<file path="src/rtl/imem_load_fetch_ctrl_if.sv">
// Bundle of loader stream, CPU fetch port and instruction-RAM port for the imem controller.
// No logic inside; master is the surrounding system (host loader, core, RAM), slave is the controller.
// Loader flow control is ld_valid/ld_ready; the fetch and RAM sides have no backpressure.
interface imem_load_fetch_ctrl_if #(
    parameter int ADDR_W = 4,
    parameter int DATA_W = 16
);
    logic              ld_start;
    logic              ld_valid;
    logic [7:0]        ld_data;
    logic              ld_end;
    logic              ld_ready;

    logic              cpu_req;
    logic [15:0]       cpu_pc;
    logic [DATA_W-1:0] cpu_instr;
    logic              cpu_valid;
    logic              cpu_hold;
    logic              fetch_fault;
    logic [ADDR_W:0]   words_loaded;

    logic [ADDR_W-1:0] mem_addr;
    logic              mem_we;
    logic [DATA_W-1:0] mem_wdata;
    logic [DATA_W-1:0] mem_rdata;

    modport master (
        output ld_start, ld_valid, ld_data, ld_end, cpu_req, cpu_pc, mem_rdata,
        input  ld_ready, cpu_instr, cpu_valid, cpu_hold, fetch_fault, words_loaded,
               mem_addr, mem_we, mem_wdata
    );

    modport slave (
        input  ld_start, ld_valid, ld_data, ld_end, cpu_req, cpu_pc, mem_rdata,
        output ld_ready, cpu_instr, cpu_valid, cpu_hold, fetch_fault, words_loaded,
               mem_addr, mem_we, mem_wdata
    );
endinterface

</file>
<file path="src/rtl/imem_load_fetch_ctrl.sv">
// Loads the instruction RAM from a byte stream, then serves CPU fetches from it.
// Latency: RAM write in the low-byte handshake cycle; fetch data one cycle after cpu_req.
// Backpressure: ld_ready only while loading; core held via cpu_hold until the load finishes.
module imem_load_fetch_ctrl #(
    parameter int                ADDR_W   = 4,
    parameter int                DATA_W   = 16,
    parameter logic [DATA_W-1:0] NOP_WORD = 16'h0000
) (
    input logic                   clk,
    input logic                   rst_n,
    imem_load_fetch_ctrl_if.slave bus
);
    localparam int              DEPTH     = 1 << ADDR_W;
    localparam logic [ADDR_W:0] LAST_WORD = (ADDR_W + 1)'(DEPTH - 1);

    localparam logic [1:0] HALT = 2'd0;
    localparam logic [1:0] LOAD = 2'd1;
    localparam logic [1:0] RUN  = 2'd2;

    logic [1:0]        state;
    logic              phase;
    logic [7:0]        hi_byte;
    logic [ADDR_W:0]   wr_cnt;
    logic              cpu_valid_q;
    logic              oor_q;
    logic              fault_q;
    logic [DATA_W-1:0] instr_hold;

    logic              in_load;
    logic              in_run;
    logic              byte_hs;
    logic              wr_fire;
    logic              pc_oor;
    logic              fetch;
    logic [DATA_W-1:0] cpu_instr_w;
    logic              unused_pc_lsb;

    assign in_load = (state == LOAD);
    assign in_run  = (state == RUN);

    // A restart pulse wins over any byte offered in the same cycle.
    assign byte_hs = in_load & bus.ld_valid & ~bus.ld_start;
    assign wr_fire = byte_hs & phase;

    // Upper PC bits beyond the RAM's byte range mark an out-of-range fetch.
    assign pc_oor        = |bus.cpu_pc[15:ADDR_W+1];
    assign fetch         = in_run & bus.cpu_req & ~bus.ld_start;
    assign unused_pc_lsb = bus.cpu_pc[0];

    assign bus.ld_ready     = in_load;
    assign bus.cpu_hold     = ~in_run;
    assign bus.mem_we       = wr_fire;
    assign bus.mem_wdata    = wr_fire ? {hi_byte, bus.ld_data} : '0;
    assign bus.mem_addr     = (in_run & bus.cpu_req) ? bus.cpu_pc[ADDR_W:1] :
                              (in_load ? wr_cnt[ADDR_W-1:0] : '0);
    assign bus.words_loaded = wr_cnt;
    assign bus.fetch_fault  = fault_q;
    assign bus.cpu_valid    = cpu_valid_q;

    // RAM data is only valid in the cycle after the address, so pass it through then and hold it otherwise.
    assign cpu_instr_w   = cpu_valid_q ? (oor_q ? NOP_WORD : bus.mem_rdata) : instr_hold;
    assign bus.cpu_instr = cpu_instr_w;

    // Load sequencing: state, byte phase, high-byte latch and write counter.
    always_ff @(posedge clk or negedge rst_n) begin
        if (!rst_n) begin
            state   <= HALT;
            phase   <= 1'b0;
            hi_byte <= '0;
            wr_cnt  <= '0;
        end else if (bus.ld_start) begin
            state  <= LOAD;
            phase  <= 1'b0;
            wr_cnt <= '0;
        end else if (in_load) begin
            if (byte_hs) begin
                if (!phase) begin
                    hi_byte <= bus.ld_data;
                    phase   <= 1'b1;
                end else begin
                    phase  <= 1'b0;
                    wr_cnt <= wr_cnt + 1'b1;
                    if (wr_cnt == LAST_WORD) begin
                        state <= RUN;
                    end
                end
            end
            // Early end drops a half-received word; a word completed this cycle is already written.
            if (bus.ld_end) begin
                state <= RUN;
                phase <= 1'b0;
            end
        end
    end

    // Fetch pipeline: valid/out-of-range tracking, sticky fault and held instruction.
    always_ff @(posedge clk or negedge rst_n) begin
        if (!rst_n) begin
            cpu_valid_q <= 1'b0;
            oor_q       <= 1'b0;
            fault_q     <= 1'b0;
            instr_hold  <= '0;
        end else begin
            cpu_valid_q <= fetch;
            if (fetch) begin
                oor_q <= pc_oor;
            end
            if (bus.ld_start) begin
                fault_q <= 1'b0;
            end else if (fetch && pc_oor) begin
                fault_q <= 1'b1;
            end
            if (cpu_valid_q) begin
                instr_hold <= cpu_instr_w;
            end
        end
    end
endmodule

</file>
<file path="src/flat_wrapper.sv">
// flat-port wrapper written by rule: the top's interface ports become plain ports
module imem_load_fetch_ctrl_flat 
#(
    parameter int                ADDR_W   = 4,
    parameter int                DATA_W   = 16,
    parameter logic [DATA_W-1:0] NOP_WORD = 16'h0000
)
  (clk, rst_n, bus_ld_start, bus_ld_valid, bus_ld_data, bus_ld_end, bus_cpu_req, bus_cpu_pc, bus_mem_rdata, bus_ld_ready, bus_cpu_instr, bus_cpu_valid, bus_cpu_hold, bus_fetch_fault, bus_words_loaded, bus_mem_addr, bus_mem_we, bus_mem_wdata);
  imem_load_fetch_ctrl_if #(.ADDR_W(ADDR_W), .DATA_W(DATA_W)) bus_i ();
  input logic clk;
  input logic rst_n;
  input wire logic [$bits(bus_i.ld_start)-1:0] bus_ld_start;
  input wire logic [$bits(bus_i.ld_valid)-1:0] bus_ld_valid;
  input wire logic [$bits(bus_i.ld_data)-1:0] bus_ld_data;
  input wire logic [$bits(bus_i.ld_end)-1:0] bus_ld_end;
  input wire logic [$bits(bus_i.cpu_req)-1:0] bus_cpu_req;
  input wire logic [$bits(bus_i.cpu_pc)-1:0] bus_cpu_pc;
  input wire logic [$bits(bus_i.mem_rdata)-1:0] bus_mem_rdata;
  output wire logic [$bits(bus_i.ld_ready)-1:0] bus_ld_ready;
  output wire logic [$bits(bus_i.cpu_instr)-1:0] bus_cpu_instr;
  output wire logic [$bits(bus_i.cpu_valid)-1:0] bus_cpu_valid;
  output wire logic [$bits(bus_i.cpu_hold)-1:0] bus_cpu_hold;
  output wire logic [$bits(bus_i.fetch_fault)-1:0] bus_fetch_fault;
  output wire logic [$bits(bus_i.words_loaded)-1:0] bus_words_loaded;
  output wire logic [$bits(bus_i.mem_addr)-1:0] bus_mem_addr;
  output wire logic [$bits(bus_i.mem_we)-1:0] bus_mem_we;
  output wire logic [$bits(bus_i.mem_wdata)-1:0] bus_mem_wdata;
  assign bus_i.ld_start = bus_ld_start;
  assign bus_i.ld_valid = bus_ld_valid;
  assign bus_i.ld_data = bus_ld_data;
  assign bus_i.ld_end = bus_ld_end;
  assign bus_i.cpu_req = bus_cpu_req;
  assign bus_i.cpu_pc = bus_cpu_pc;
  assign bus_i.mem_rdata = bus_mem_rdata;
  assign bus_ld_ready = bus_i.ld_ready;
  assign bus_cpu_instr = bus_i.cpu_instr;
  assign bus_cpu_valid = bus_i.cpu_valid;
  assign bus_cpu_hold = bus_i.cpu_hold;
  assign bus_fetch_fault = bus_i.fetch_fault;
  assign bus_words_loaded = bus_i.words_loaded;
  assign bus_mem_addr = bus_i.mem_addr;
  assign bus_mem_we = bus_i.mem_we;
  assign bus_mem_wdata = bus_i.mem_wdata;
  imem_load_fetch_ctrl #(.ADDR_W(ADDR_W), .DATA_W(DATA_W), .NOP_WORD(NOP_WORD)) u_core (.clk(clk), .rst_n(rst_n), .bus(bus_i));
endmodule
</file>
<file path="config.mk">
export PLATFORM = ihp-sg13g2
export DESIGN_NAME = imem_load_fetch_ctrl_flat
export DESIGN_NICKNAME = d
export VERILOG_FILES = /design/src/rtl/imem_load_fetch_ctrl_if.sv /design/src/rtl/imem_load_fetch_ctrl.sv /design/src/flat_wrapper.sv
export SDC_FILE = /design/constraint.sdc
export NUM_CORES = 1
export LEC_CHECK = 0
export ABC_CLOCK_PERIOD_IN_PS = 2470
export BUFFER_PORTS_ARGS = -buffer_cell sg13g2_buf_1
export CAP_MARGIN = 20
export CORE_ASPECT_RATIO = 1.2
export CORE_MARGIN = 18
export CORE_UTILIZATION = 45
export DETAILED_ROUTE_END_ITERATION = 6
export PLACE_DENSITY = 0.75
export SYNTH_ARGS = -nofsm -noshare
export SYNTH_HDL_FRONTEND = slang
export SYNTH_SLANG_ARGS = --single-unit
</file>
<file path="constraint.sdc">
create_clock -name clk -period 2.47 [get_ports clk]
set_input_delay 0.494 -clock clk [delete_from_list [all_inputs] [get_ports clk]]
set_output_delay 0.494 -clock clk [all_outputs]
set_load 0.01 [all_outputs]
</file>
==> metrics.csv, run 1 <==
stage;metric;value;unit
status;status;completed;
timing;tns;0;ns
timing;worst_slack;0.556;ns
critical_path;path_depth;6;
drt;firstDrtPassIters;4;
placement;gp_congestion;0.519;
synth;yosysTopAreaCell;dfrbpq_1;
finish;seq_area;1710;µm²
power_and_ir_drop;peakVddDrop;0.00172;V
power_and_ir_drop;switchingPower;0.246;mW
clock_tree;path_clk_slew;0.04;ns
finish;diodes;0;
drt;routedWlPerCell;22.6;µm
critical_path;worst_setup_path_end_kind;output port;
critical_path;critPathLaunchType;input port;
critical_path;cp.arrival;1.42;ns
timing;timing.final.crit_period;1.91;ns
hold_path;whs_endpoint;u_core.hi_byte[5];
timing;final.period_utilization;77.5;%
die;tap_cells;0;
clock_tree;cts_tree;done;
finish;area_growth;26.6;%
critical_path;regToRegSetupSlack;1.29;ns
critical_path;crit_family;simple AND/OR/NAND/NOR gates;
placement;portBuffers;90;
global_route;overflow;0;
synth;syn_nets;225;
drt;drt_iter0_drc;73;
global_route;grt_antenna_before_repair;0;
timing;finalHoldViolCount;0;
clock_tree;cts.sinks;35;
die;dieHeight;129;µm
synth;yosysUniqueCellTypes;21;
global_route;grt_max_degree;9;
synth;ys_ff_latch;35;
synth;synthCells;179;
timing;max_freq;0.522;GHz
die;rows;24;
placement;post-dp-hpwl;5470;µm
hold_path;hold_class;register to register;
hold_path;hold_start;u_core.hi_byte[5];
die;io_pins;92;
power_and_ir_drop;seq_power_share;65.7;%
timing;slew_violations;0;
die;die_area;14700;µm²
timing;worst_pin_slew;0.493;ns
timing;setup_violations;0;
die;start_util;46.5;%
timing;finalClockSkew;0.00251;ns
power_and_ir_drop;total_power;1.40;mW
drt;drt-vias-per-instance;5.18;
placement;pre_cts_ws;0.564;ns
drt;finalWirelength;6570;µm
synth;ys_top_cells_by_area;dfrbpq_1 53%, a21o_1 13%, mux2_1 7.2%;
synth;yosys_warnings;1;
critical_path;reg2reg_to;u_core.hi_byte[7];
die;die_w;114;µm
drt;drc;0;
power_and_ir_drop;p_leak;197;nW
critical_path;critPathMaxFanout;8;
global_route;grt_pass1_vias;1609;
critical_path;cpPeakStageDelay;0.26;ns
timing;drv_fanout;0;
drt;vias;1507;
power_and_ir_drop;swShare;17.5;%
clock_tree;ctsHoldBuffers;0;
drt;ant_nets;0;
critical_path;slowest_stage;nor3_2;
power_and_ir_drop;p_int;1.16;mW
clock_tree;clk_path_buf_depth;2;
die;floorplan.core_area;7010;µm²
finish;fillers;388;
flow_run;drv_cap;0;
finish;nets;334;
power_and_ir_drop;pwr-share-comb;15.5;%
timing;max-slew-margin-rel;80.3;%
critical_path;worstRegToRegCells;3;
clock_tree;cts_buffers;9;
global_route;grt_usage;6.38;%
synth;synth_top_area_share;52.6;%
critical_path;path_cells;buf_1 -> nand2_1 -> nor3_2 -> buf_1 -> and2_1 -> buf_1;
hold_path;hold_path_depth;1;
clock_tree;cts_resized;0;
timing;rsz0062_at_grt;no;
synth;seq_area_frac_synth;52.6;%
finish;final_util;58.8;%
power_and_ir_drop;power_per_cell_area;340;nW/µm²
power_and_ir_drop;clock_power_share;18.8;%
clock_tree;clkLatencyLatePin;0.22;ns
global_route;grt_pass1_wl;10200;µm
clock_tree;htreeDepth;3;
critical_path;crit_top_cell;buf_1;
clock_tree;cts_setup_buffers;0;
clock_tree;root_buffer;buf_4;
synth;syn_area_per_cell;18.2;µm²
synth;netlist_area;3260;µm²
critical_path;r2r_start;u_core.state[0];
critical_path;crit_required;1.98;ns
critical_path;worst-setup-path-type;input port to output port;
finish;multi_input_area;1440;µm²
finish;layout-drive-gt1-share;4.12;%
critical_path;cp_num_buf_inv;3;
[state kept, by name, summed over array words and instances (netlist names)]
name and flops:
u_core.phase 1, u_core.bus.cpu_valid 1, u_core.instr_hold 16, u_core.oor_q 1
u_core.bus.fetch_fault 1, u_core.hi_byte 8, u_core.state 2, u_core.bus.words_loaded 5
[kinds of logic after synthesis]
| kind of cell | count (synthesis) | share of synthesized area [%] |
|---|---|---|
| flops | 35 | 52.6 |
| buf+inv | 15 | 3.06 |
| compound gates | 44 | 16.0 |
| simple gates | 72 | 21.0 |
| mux | 13 | 7.24 |
[how the worst max path moves through the flow]
| stage | from | to | slack (ns) |
|---|---|---|---|
| after floorplan | bus_ld_valid | bus_mem_wdata[10] | 0.90 |
| after global placement | bus_ld_valid | bus_mem_wdata[9] | 0.56 |
| after detailed placement | bus_ld_valid | bus_mem_wdata[8] | 0.56 |
| after CTS | bus_ld_valid | bus_mem_wdata[8] | 0.56 |
| after global routing | bus_ld_valid | bus_mem_wdata[0] | 0.46 |
| final | bus_ld_valid | bus_mem_wdata[8] | 0.56 |
[synth_stat cells]
library cell / instances
buf_1: 8
nor2b_1: 22
nand4_1: 5
and2_1: 17
a21oi_1: 4
nand2b_2: 1
nor4_1: 2
nor2_1: 5
dfrbpq_1: 35
nor3_2: 1
nand2_1: 5
nand2b_1: 2
nor4_2: 1
inv_1: 6
mux2_1: 13
nand3_1: 3
o21ai_1: 6
buf_2: 1
nor3_1: 6
or4_1: 2
a21o_1: 34
[cell type report]
| type | instances | share of cell area [%] |
|---|---|---|
| inverter | 6 | 0.792 |
| timing repair buffer | 107 | 18.8 |
| clock inverter | 5 | 0.660 |
| clock buffer | 9 | 3.17 |
| multi-input combinational | 129 | 35.0 |
| sequential | 35 | 41.6 |
[metrics by stage]
step,instances,hold WS (ns),instance area (µm²)
3_3_place_gp,277,0.309,3970
4_1_cts,291,0.320,4120
2_1_floorplan,179,0.298,3260
6_report,291,0.318,4120
5_1_grt,291,0.332,4120
3_5_place_dp,277,0.309,3970
[worst reg2reg max path, delay by kind of cell (launching register included)]
| family | cells | stage delay [ns] |
|---|---|---|
| flops | 1 | 0.24 |
| mux | 1 | 0.26 |
| simple gates | 2 | 0.57 |
[placed cells by master (no fill, tap or decap), types with 6 or more instances in the layout]
| master | instances |
|---|---|
| buf_1 | 107 |
| mux2_1 | 13 |
| nor3_1 | 6 |
| nor2b_1 | 22 |
| inv_1 | 11 |
| dfrbpq_1 | 35 |
| buf_4 | 9 |
| o21ai_1 | 6 |
| and2_1 | 17 |
| a21o_1 | 34 |
[layer usage]
| metal | global-route usage (%) | vias up | share of wire, % | wire [µm] |
|---|---|---|---|---|
| Metal2 | 16.8 | 625 | 56 | 3690 |
| Metal5 | 0 | - | 0 | 0 |
| Metal3 | 9.47 | 12 | 43 | 2830 |
| Metal1 | - | 870 | - | - |
| Metal4 | 0.199 | 0 | 0.82 | 54 |
[power groups by stage]
stage | combinational (mW) | clock, mW | sequential (mW)
floorplan | 0.138 | 0 | 0.925
global placement | 0.215 | 0 | 0.929
finish | 0.217 | 0.264 | 0.922
global route | 0.244 | 0.291 | 0.928
CTS | 0.222 | 0.272 | 0.923
detailed placement | 0.220 | 0 | 0.931
Power figures use the tool's default switching activity.
==> inputs of run 2 (changes only) <==
--- a/config.mk
+++ b/config.mk
@@ -5,12 +5,12 @@
 export SDC_FILE = /design/constraint.sdc
 export NUM_CORES = 1
 export LEC_CHECK = 0
-export ABC_CLOCK_PERIOD_IN_PS = 2470
+export ABC_CLOCK_PERIOD_IN_PS = 1700
 export BUFFER_PORTS_ARGS = -buffer_cell sg13g2_buf_1
 export CAP_MARGIN = 20
 export CORE_ASPECT_RATIO = 1.2
 export CORE_MARGIN = 18
-export CORE_UTILIZATION = 45
+export CORE_UTILIZATION = 43
 export DETAILED_ROUTE_END_ITERATION = 6
 export PLACE_DENSITY = 0.75
 export SYNTH_ARGS = -nofsm -noshare
==> constraint.sdc (replaced) <==
create_clock -name clk -period 1.7 [get_ports clk]
set_input_delay 0.34 -clock clk [delete_from_list [all_inputs] [get_ports clk]]
set_output_delay 0.34 -clock clk [all_outputs]
set_load 0.01 [all_outputs]
==> metrics.csv, run 2 (synthesis gave the netlist of run 1 again) <==
stage;metric;value;unit;change
global_route;grt_max_degree;9;;unchanged
drt;drt-vias-per-instance;5.16;;-0.36%
timing;tns;0;ns;unchanged
clock_tree;cts.sinks;35;;unchanged
clock_tree;ctsHoldBuffers;0;;unchanged
drt;route.layer.metal2.wl;3540;µm;-4.0%
timing;max_freq;0.641;GHz;
timing;worst_slack;0.139;ns;-0.416 ns
drt;route.metal3.wl;3060;µm;+8.2%
die;tap_cells;0;;unchanged
finish;diodes;0;;unchanged
finish;largest_reg_flops;16;;unchanged
die;floorplan.core_area;7190;µm²;+2.5%
clock_tree;htreeDepth;3;;unchanged
critical_path;crit_family;simple AND/OR/NAND/NOR gates;;
clock_tree;clkLatencyLatePin;0.22;ns;about the same
critical_path;cp_num_buf_inv;3;;unchanged
critical_path;critPathLaunchType;register;;
clock_tree;root_buffer;buf_4;;
critical_path;slowest_stage;dfrbpq_1;;
global_route;grt_pass1_vias;1686;;+4.8%
placement;post-dp-hpwl;5460;µm;-0.17%
placement;pre_cts_ws;0.236;ns;-0.328 ns
clock_tree;cts_tree;done;;
clock_tree;cts_setup_buffers;0;;unchanged
finish;area_growth;29.1;%;
die;rows;24;;unchanged
die;dieHeight;131;µm;+1.7%
die;io_pins;92;;unchanged
finish;final_common_cell;buf_1;;
drt;finalWirelength;6620;µm;+0.78%
drt;firstDrtPassIters;4;;unchanged
timing;final.period_utilization;91.8;%;
placement;portBuffers;90;;unchanged
timing;rsz0062_at_grt;no;;
drt;drt_iter0_drc;95;;+30%
die;die_w;115;µm;+1.6%
status;status;completed;;
critical_path;crit_required;1.36;ns;-0.62 ns
timing;drv_fanout;0;;unchanged
drt;routedWlPerCell;22.1;µm;-2.2%
timing;timing.final.crit_period;1.56;ns;
critical_path;cpPeakStageDelay;0.24;ns;-0.02 ns
clock_tree;cts_buffers;9;;unchanged
finish;top_register;u_core.instr_hold;;
drt;wl_metal4;21;µm;-61%
timing;max-slew-margin-rel;88.5;%;+8.1 points
power_and_ir_drop;p_leak;204;nW;+3.3%
critical_path;worst-setup-path-type;register to output port;;
drt;vias;1548;;+2.7%
hold_path;hold_class;input port to register;;
global_route;grt_usage;6.10;%;-0.28 points
drt;ant_nets;0;;unchanged
timing;slew_violations;0;;unchanged
critical_path;worst_setup_path_end_kind;output port;;
timing;worst_pin_slew;0.289;ns;-0.204 ns
finish;nets;343;;+2.7%
flow_run;drv_cap;0;;unchanged
critical_path;path_cells;nand2b_2 -> nor3_2 -> buf_8 -> buf_1 -> and2_1 -> buf_1;;
finish;layout-drive-gt1-share;4.33;%;+0.21 points
critical_path;crit_top_cell;buf_1;;
drt;drc;0;;unchanged
power_and_ir_drop;power_per_cell_area;486;nW/µm²;+43%
timing;finalHoldViolCount;0;;unchanged
critical_path;critPathMaxFanout;8;;unchanged
global_route;grt_antenna_before_repair;0;;unchanged
placement;gp_congestion;0.533;;+2.7%
clock_tree;clk_path_buf_depth;2;;unchanged
global_route;grt_pass1_wl;10200;µm;about the same
die;die_area;15200;µm²;+3.3%
finish;fillers;401;;+3.4%
die;start_util;45.3;%;-1.1 points
global_route;overflow;0;;unchanged
timing;setup_violations;0;;unchanged
power_and_ir_drop;total_power;2.04;mW;+46%
finish;most-common-layout-cells;115 x buf_1, 35 x dfrbpq_1, 34 x a21o_1, 22 x nor2b_1, 17 x and2_1;;
critical_path;cp.arrival;1.22;ns;-0.20 ns
clock_tree;path_clk_slew;0.04;ns;about the same
clock_tree;cts_resized;0;;unchanged
timing;finalClockSkew;0.00500;ns;+0.00249 ns
power_and_ir_drop;peakVddDrop;0.00343;V;+99%
[run 2: cell count changes in the layout (fill, tap and decap cells not counted)]
cell / previous run / this run
buf_1: 107 / 115
buf_8: 0 / 1
[run 2: area by class of cell]
| class | instances | area, µm² | area share, % |
|---|---|---|---|
| Clock buffer | 9 | 131 | 3.11 |
| Clock inverter | 5 | 27.2 | 0.647 |
| Inverter | 6 | 32.7 | 0.777 |
| Multi-Input combinational cell | 129 | 1440 | 34.3 |
| Sequential cell | 35 | 1710 | 40.8 |
| Timing Repair Buffer | 116 | 858 | 20.4 |
[run 2: where the power goes]
| group | internal (mW) | switching (mW) |
|---|---|---|
| logic | 0.176 | 0.144 |
| registers | 1.31 | 0.0312 |
| clock network | 0.202 | 0.183 |
[run 2: through the flow]
stage	cells	utilization, %	cell area, µm²	hold slack [ns]
4_1_cts	295	58.0	4170	0.299
3_3_place_gp	281	55.8	4010	0.307
5_1_grt	300	58.5	4210	0.291
2_1_floorplan	179	-	3260	0.298
3_5_place_dp	281	55.8	4010	0.311
6_report	300	58.5	4210	0.312
[run 2: path summary, 6_finish.rpt]
path / startpoint / endpoint / slack, ns / cells after the start
max in group asynchronous: rst_n / u_core.instr_hold[7] / 0.82 / 3
worst max register to register: u_core.state[0] / u_core.hi_byte[2] / 0.42 / 6
worst min register to register: u_core.hi_byte[5] / u_core.hi_byte[5] / 0.32 / 1
worst min-delay path: bus_mem_rdata[3] / u_core.instr_hold[3] / 0.31 / 2
worst max-delay path: u_core.state[0] / bus_mem_wdata[6] / 0.14 / 6
min in group asynchronous: rst_n / u_core.instr_hold[3] / 0.43 / 1
[run 2: layer usage]
| layer | share of wire (%) | track usage (%) | vias up |
|---|---|---|---|
| Metal1 | - | - | 886 |
| Metal2 | 54 | 14.8 | 652 |
| Metal3 | 46 | 10.2 | 10 |
| Metal4 | 0.32 | 0 | 0 |
| Metal5 | 0 | 0 | - |
==> inputs of run 3 (changes only) <==
--- a/config.mk
+++ b/config.mk
@@ -5,6 +5,7 @@
 export SDC_FILE = /design/constraint.sdc
 export NUM_CORES = 1
 export LEC_CHECK = 0
+export ABC_AREA = 1
 export ABC_CLOCK_PERIOD_IN_PS = 1700
 export BUFFER_PORTS_ARGS = -buffer_cell sg13g2_buf_1
 export CAP_MARGIN = 20
==> metrics.csv, run 3 <==
stage;metric;value;unit;change
drt;routedWlPerCell;20.1;µm;-8.7%
finish;largest_reg_flops;16;;unchanged
synth;synth_top_area_share;53.0;%;+0.32 points
die;io_pins;92;;unchanged
placement;gp_congestion;0.518;;-2.7%
synth;ys.flop_type;dfrbpq_1;;
timing;max_freq;0.658;GHz;+2.8%
finish;final_common_cell;buf_1;;
global_route;grt_antenna_before_repair;0;;unchanged
timing;final.period_utilization;89.3;%;-2.5 points
synth;yosysTopAreaCell;dfrbpq_1;;
power_and_ir_drop;power_per_cell_area;620;nW/µm²;+28%
drt;route.layer.metal2.wl;3730;µm;+5.2%
global_route;grt_usage;6.21;%;+0.11 points
die;die_area;15100;µm²;-0.44%
drt;finalWirelength;6710;µm;+1.3%
drt;firstDrtPassIters;4;;unchanged
finish;top_register;u_core.instr_hold;;
synth;netlist_area;3240;µm²;-0.61%
synth;seq_area_frac_synth;53.0;%;+0.32 points
finish;nets;376;;+9.6%
synth;ys_ff_latch;35;;unchanged
clock_tree;clk_path_buf_depth;2;;unchanged
clock_tree;cts_buffers;9;;unchanged
finish;fillers;423;;+5.5%
drt;route.metal3.wl;2890;µm;-5.4%
critical_path;critPathLaunchType;register;;
power_and_ir_drop;total_power;2.54;mW;+24%
timing;setup_violations;0;;unchanged
critical_path;cp.arrival;1.18;ns;-0.04 ns
placement;post-dp-hpwl;5650;µm;+3.5%
die;dieHeight;131;µm;-0.22%
timing;timing.final.crit_period;1.52;ns;-0.0419 ns
finish;finish.instance_area;4100;µm²;-2.5%
timing;tns;0;ns;unchanged
synth;yosys_warnings;1;;unchanged
timing;slew_violations;0;;unchanged
timing;rsz0062_at_grt;no;;
clock_tree;cts.sinks;35;;unchanged
drt;drt-vias-per-instance;5.03;;-2.6%
status;status;completed;;
synth;syn_area_per_cell;14.8;µm²;-18%
timing;finalHoldViolCount;0;;unchanged
die;die_w;115;µm;-0.21%
placement;dpl_cell_area;3940;µm²;-1.8%
drt;ant_nets;0;;unchanged
finish;diodes;0;;unchanged
die;tap_cells;0;;unchanged
die;rows;24;;unchanged
clock_tree;cts_tree;done;;
die;floorplan.core_area;7140;µm²;-0.61%
finish;finalNonFillerCells;333;;+11%
synth;yosysUniqueCellTypes;19;;-9.5%
global_route;grt_max_degree;9;;unchanged
critical_path;regToRegSetupSlack;0.66;ns;+0.24 ns
timing;drv_fanout;0;;unchanged
placement;portBuffers;90;;unchanged
synth;yosysMostFrequentCell;o21ai_1;;
drt;drt_iter0_drc;64;;-33%
timing;hold_ws;0.289;ns;-0.0234 ns
flow_run;drv_cap;0;;unchanged
timing;max-slew-margin-rel;90.5;%;+2.1 points
global_route;overflow;0;;unchanged
global_route;grt_pass1_wl;10300;µm;+0.84%
critical_path;worst_setup_path_end_kind;output port;;
global_route;grt_pass1_vias;1707;;+1.2%
clock_tree;htreeDepth;3;;unchanged
clock_tree;path_clk_slew;0.04;ns;about the same
clock_tree;clkLatencyLatePin;0.22;ns;about the same
hold_path;hold_class;input port to register;;
synth;ys_top_cells_by_area;dfrbpq_1 53%, o21ai_1 14%, nand2_1 9.4%;;
synth;synthCells;218;;+22%
finish;layout-drive-gt1-share;8.11;%;+3.8 points
finish;area_growth;26.6;%;
clock_tree;ctsHoldBuffers;0;;unchanged
placement;dp_cells;319;;+14%
power_and_ir_drop;peakVddDrop;0.00370;V;+7.9%
critical_path;worst-setup-path-type;register to output port;;
drt;drc;0;;unchanged
critical_path;critPathMaxFanout;8;;unchanged
critical_path;crit_required;1.36;ns;about the same
drt;wl_metal4;89;µm;+320%
timing;finalClockSkew;0.00360;ns;-0.00141 ns
die;start_util;45.3;%;about the same
synth;syn_nets;264;;+17%
clock_tree;root_buffer;buf_4;;
synth;synth_common_cells;50 x o21ai_1, 42 x nand2_1, 35 x dfrbpq_1, 34 x inv_1;;
timing;worst_pin_slew;0.237;ns;-0.0520 ns
finish;most-common-layout-cells;106 x buf_1, 50 x o21ai_1, 42 x nand2_1, 39 x inv_1, 35 x dfrbpq_1;;
drt;vias;1674;;+8.1%
power_and_ir_drop;p_leak;206;nW;+1.1%
## run 3: cell count changes after synthesis, sizes merged, moves of 10 or more
cell	previous run	this run
and2	17	0
nor2b	22	10
nand2	5	43
inv	6	36
mux2	13	0
nor2	5	15
o21ai	6	50
a21o	34	0
## run 3: final timing paths
| check | startpoint | endpoint | cells past startpoint |
|---|---|---|---|
| worst max-delay path | u_core.state[0] | bus_mem_wdata[1] | 8 |
| worst min-delay path | bus_ld_data[5] | u_core.hi_byte[5] | 3 |
| worst max register to register | u_core.state[0] | u_core.hi_byte[1] | 7 |
| worst min register to register | u_core.oor_q | u_core.oor_q | 2 |
| max in group asynchronous | rst_n | u_core.instr_hold[11] | 3 |
| min in group asynchronous | rst_n | u_core.bus.words_loaded[4] | 1 |
## run 3: stage by stage
| stage | utilization [%] | worst slack [ns] |
|---|---|---|
| 6_report | 57.4 | 0.181 |
| 5_1_grt | 57.4 | 0.0415 |
| 4_1_cts | 57.4 | 0.110 |
| 3_5_place_dp | 55.2 | 0.266 |
| 3_3_place_gp | 55.2 | 0.300 |
| 2_1_floorplan | - | 0.498 |
## run 3: metal layers
| layer | part of all wire, % | GRT usage (%) |
|---|---|---|
| Metal4 | 1.3 | 0 |
| Metal5 | 0 | 0 |
| Metal2 | 56 | 15.9 |
| Metal3 | 43 | 9.76 |
## run 3: final cells by class
cell class | instances | area [µm²] | share of cell area, %
Timing Repair Buffer | 108 | 787 | 19.2
Inverter | 36 | 207 | 5.05
Multi-Input combinational cell | 140 | 1230 | 30.1
Sequential cell | 35 | 1710 | 41.8
Clock inverter | 5 | 27.2 | 0.664
Clock buffer | 9 | 131 | 3.19
## run 3: repair_timing
| action | in CTS | in global routing |
|---|---|---|
| gates resized for setup | 0 | 1 |
| endpoints found under the setup margin | 0 | 2 |
| setup buffers | 0 | 0 |
## run 3: logic make-up (layout without fill, tap and decap cells)
kind of cell	after synthesis	count (layout)	synth area share, %
AO/OA/AOI/OAI	52	52	14.6
XOR/XNOR	1	1	0.448
buffers and inverters	43	158	8.97
flip-flops	35	35	53.0
AND/OR/NAND/NOR	87	87	23.0
## run 3: worst max-delay path, stage by stage, from the launching register on
cell and delay [ns]:
dfrbpq_1 0.22, inv_4 0.04, nor2_2 0.08, nand2_2 0.09, nor3_2 0.13, inv_4 0.08
buf_2 0.14, nor2b_1 0.07, buf_1 0.11
## run 3: where the power goes
group | total [mW] | switching (mW) | internal, mW
sequential | 1.59 | 0.0569 | 1.54
clock | 0.390 | 0.188 | 0.202
combinational | 0.559 | 0.341 | 0.218
total | 2.54 | 0.585 | 1.96
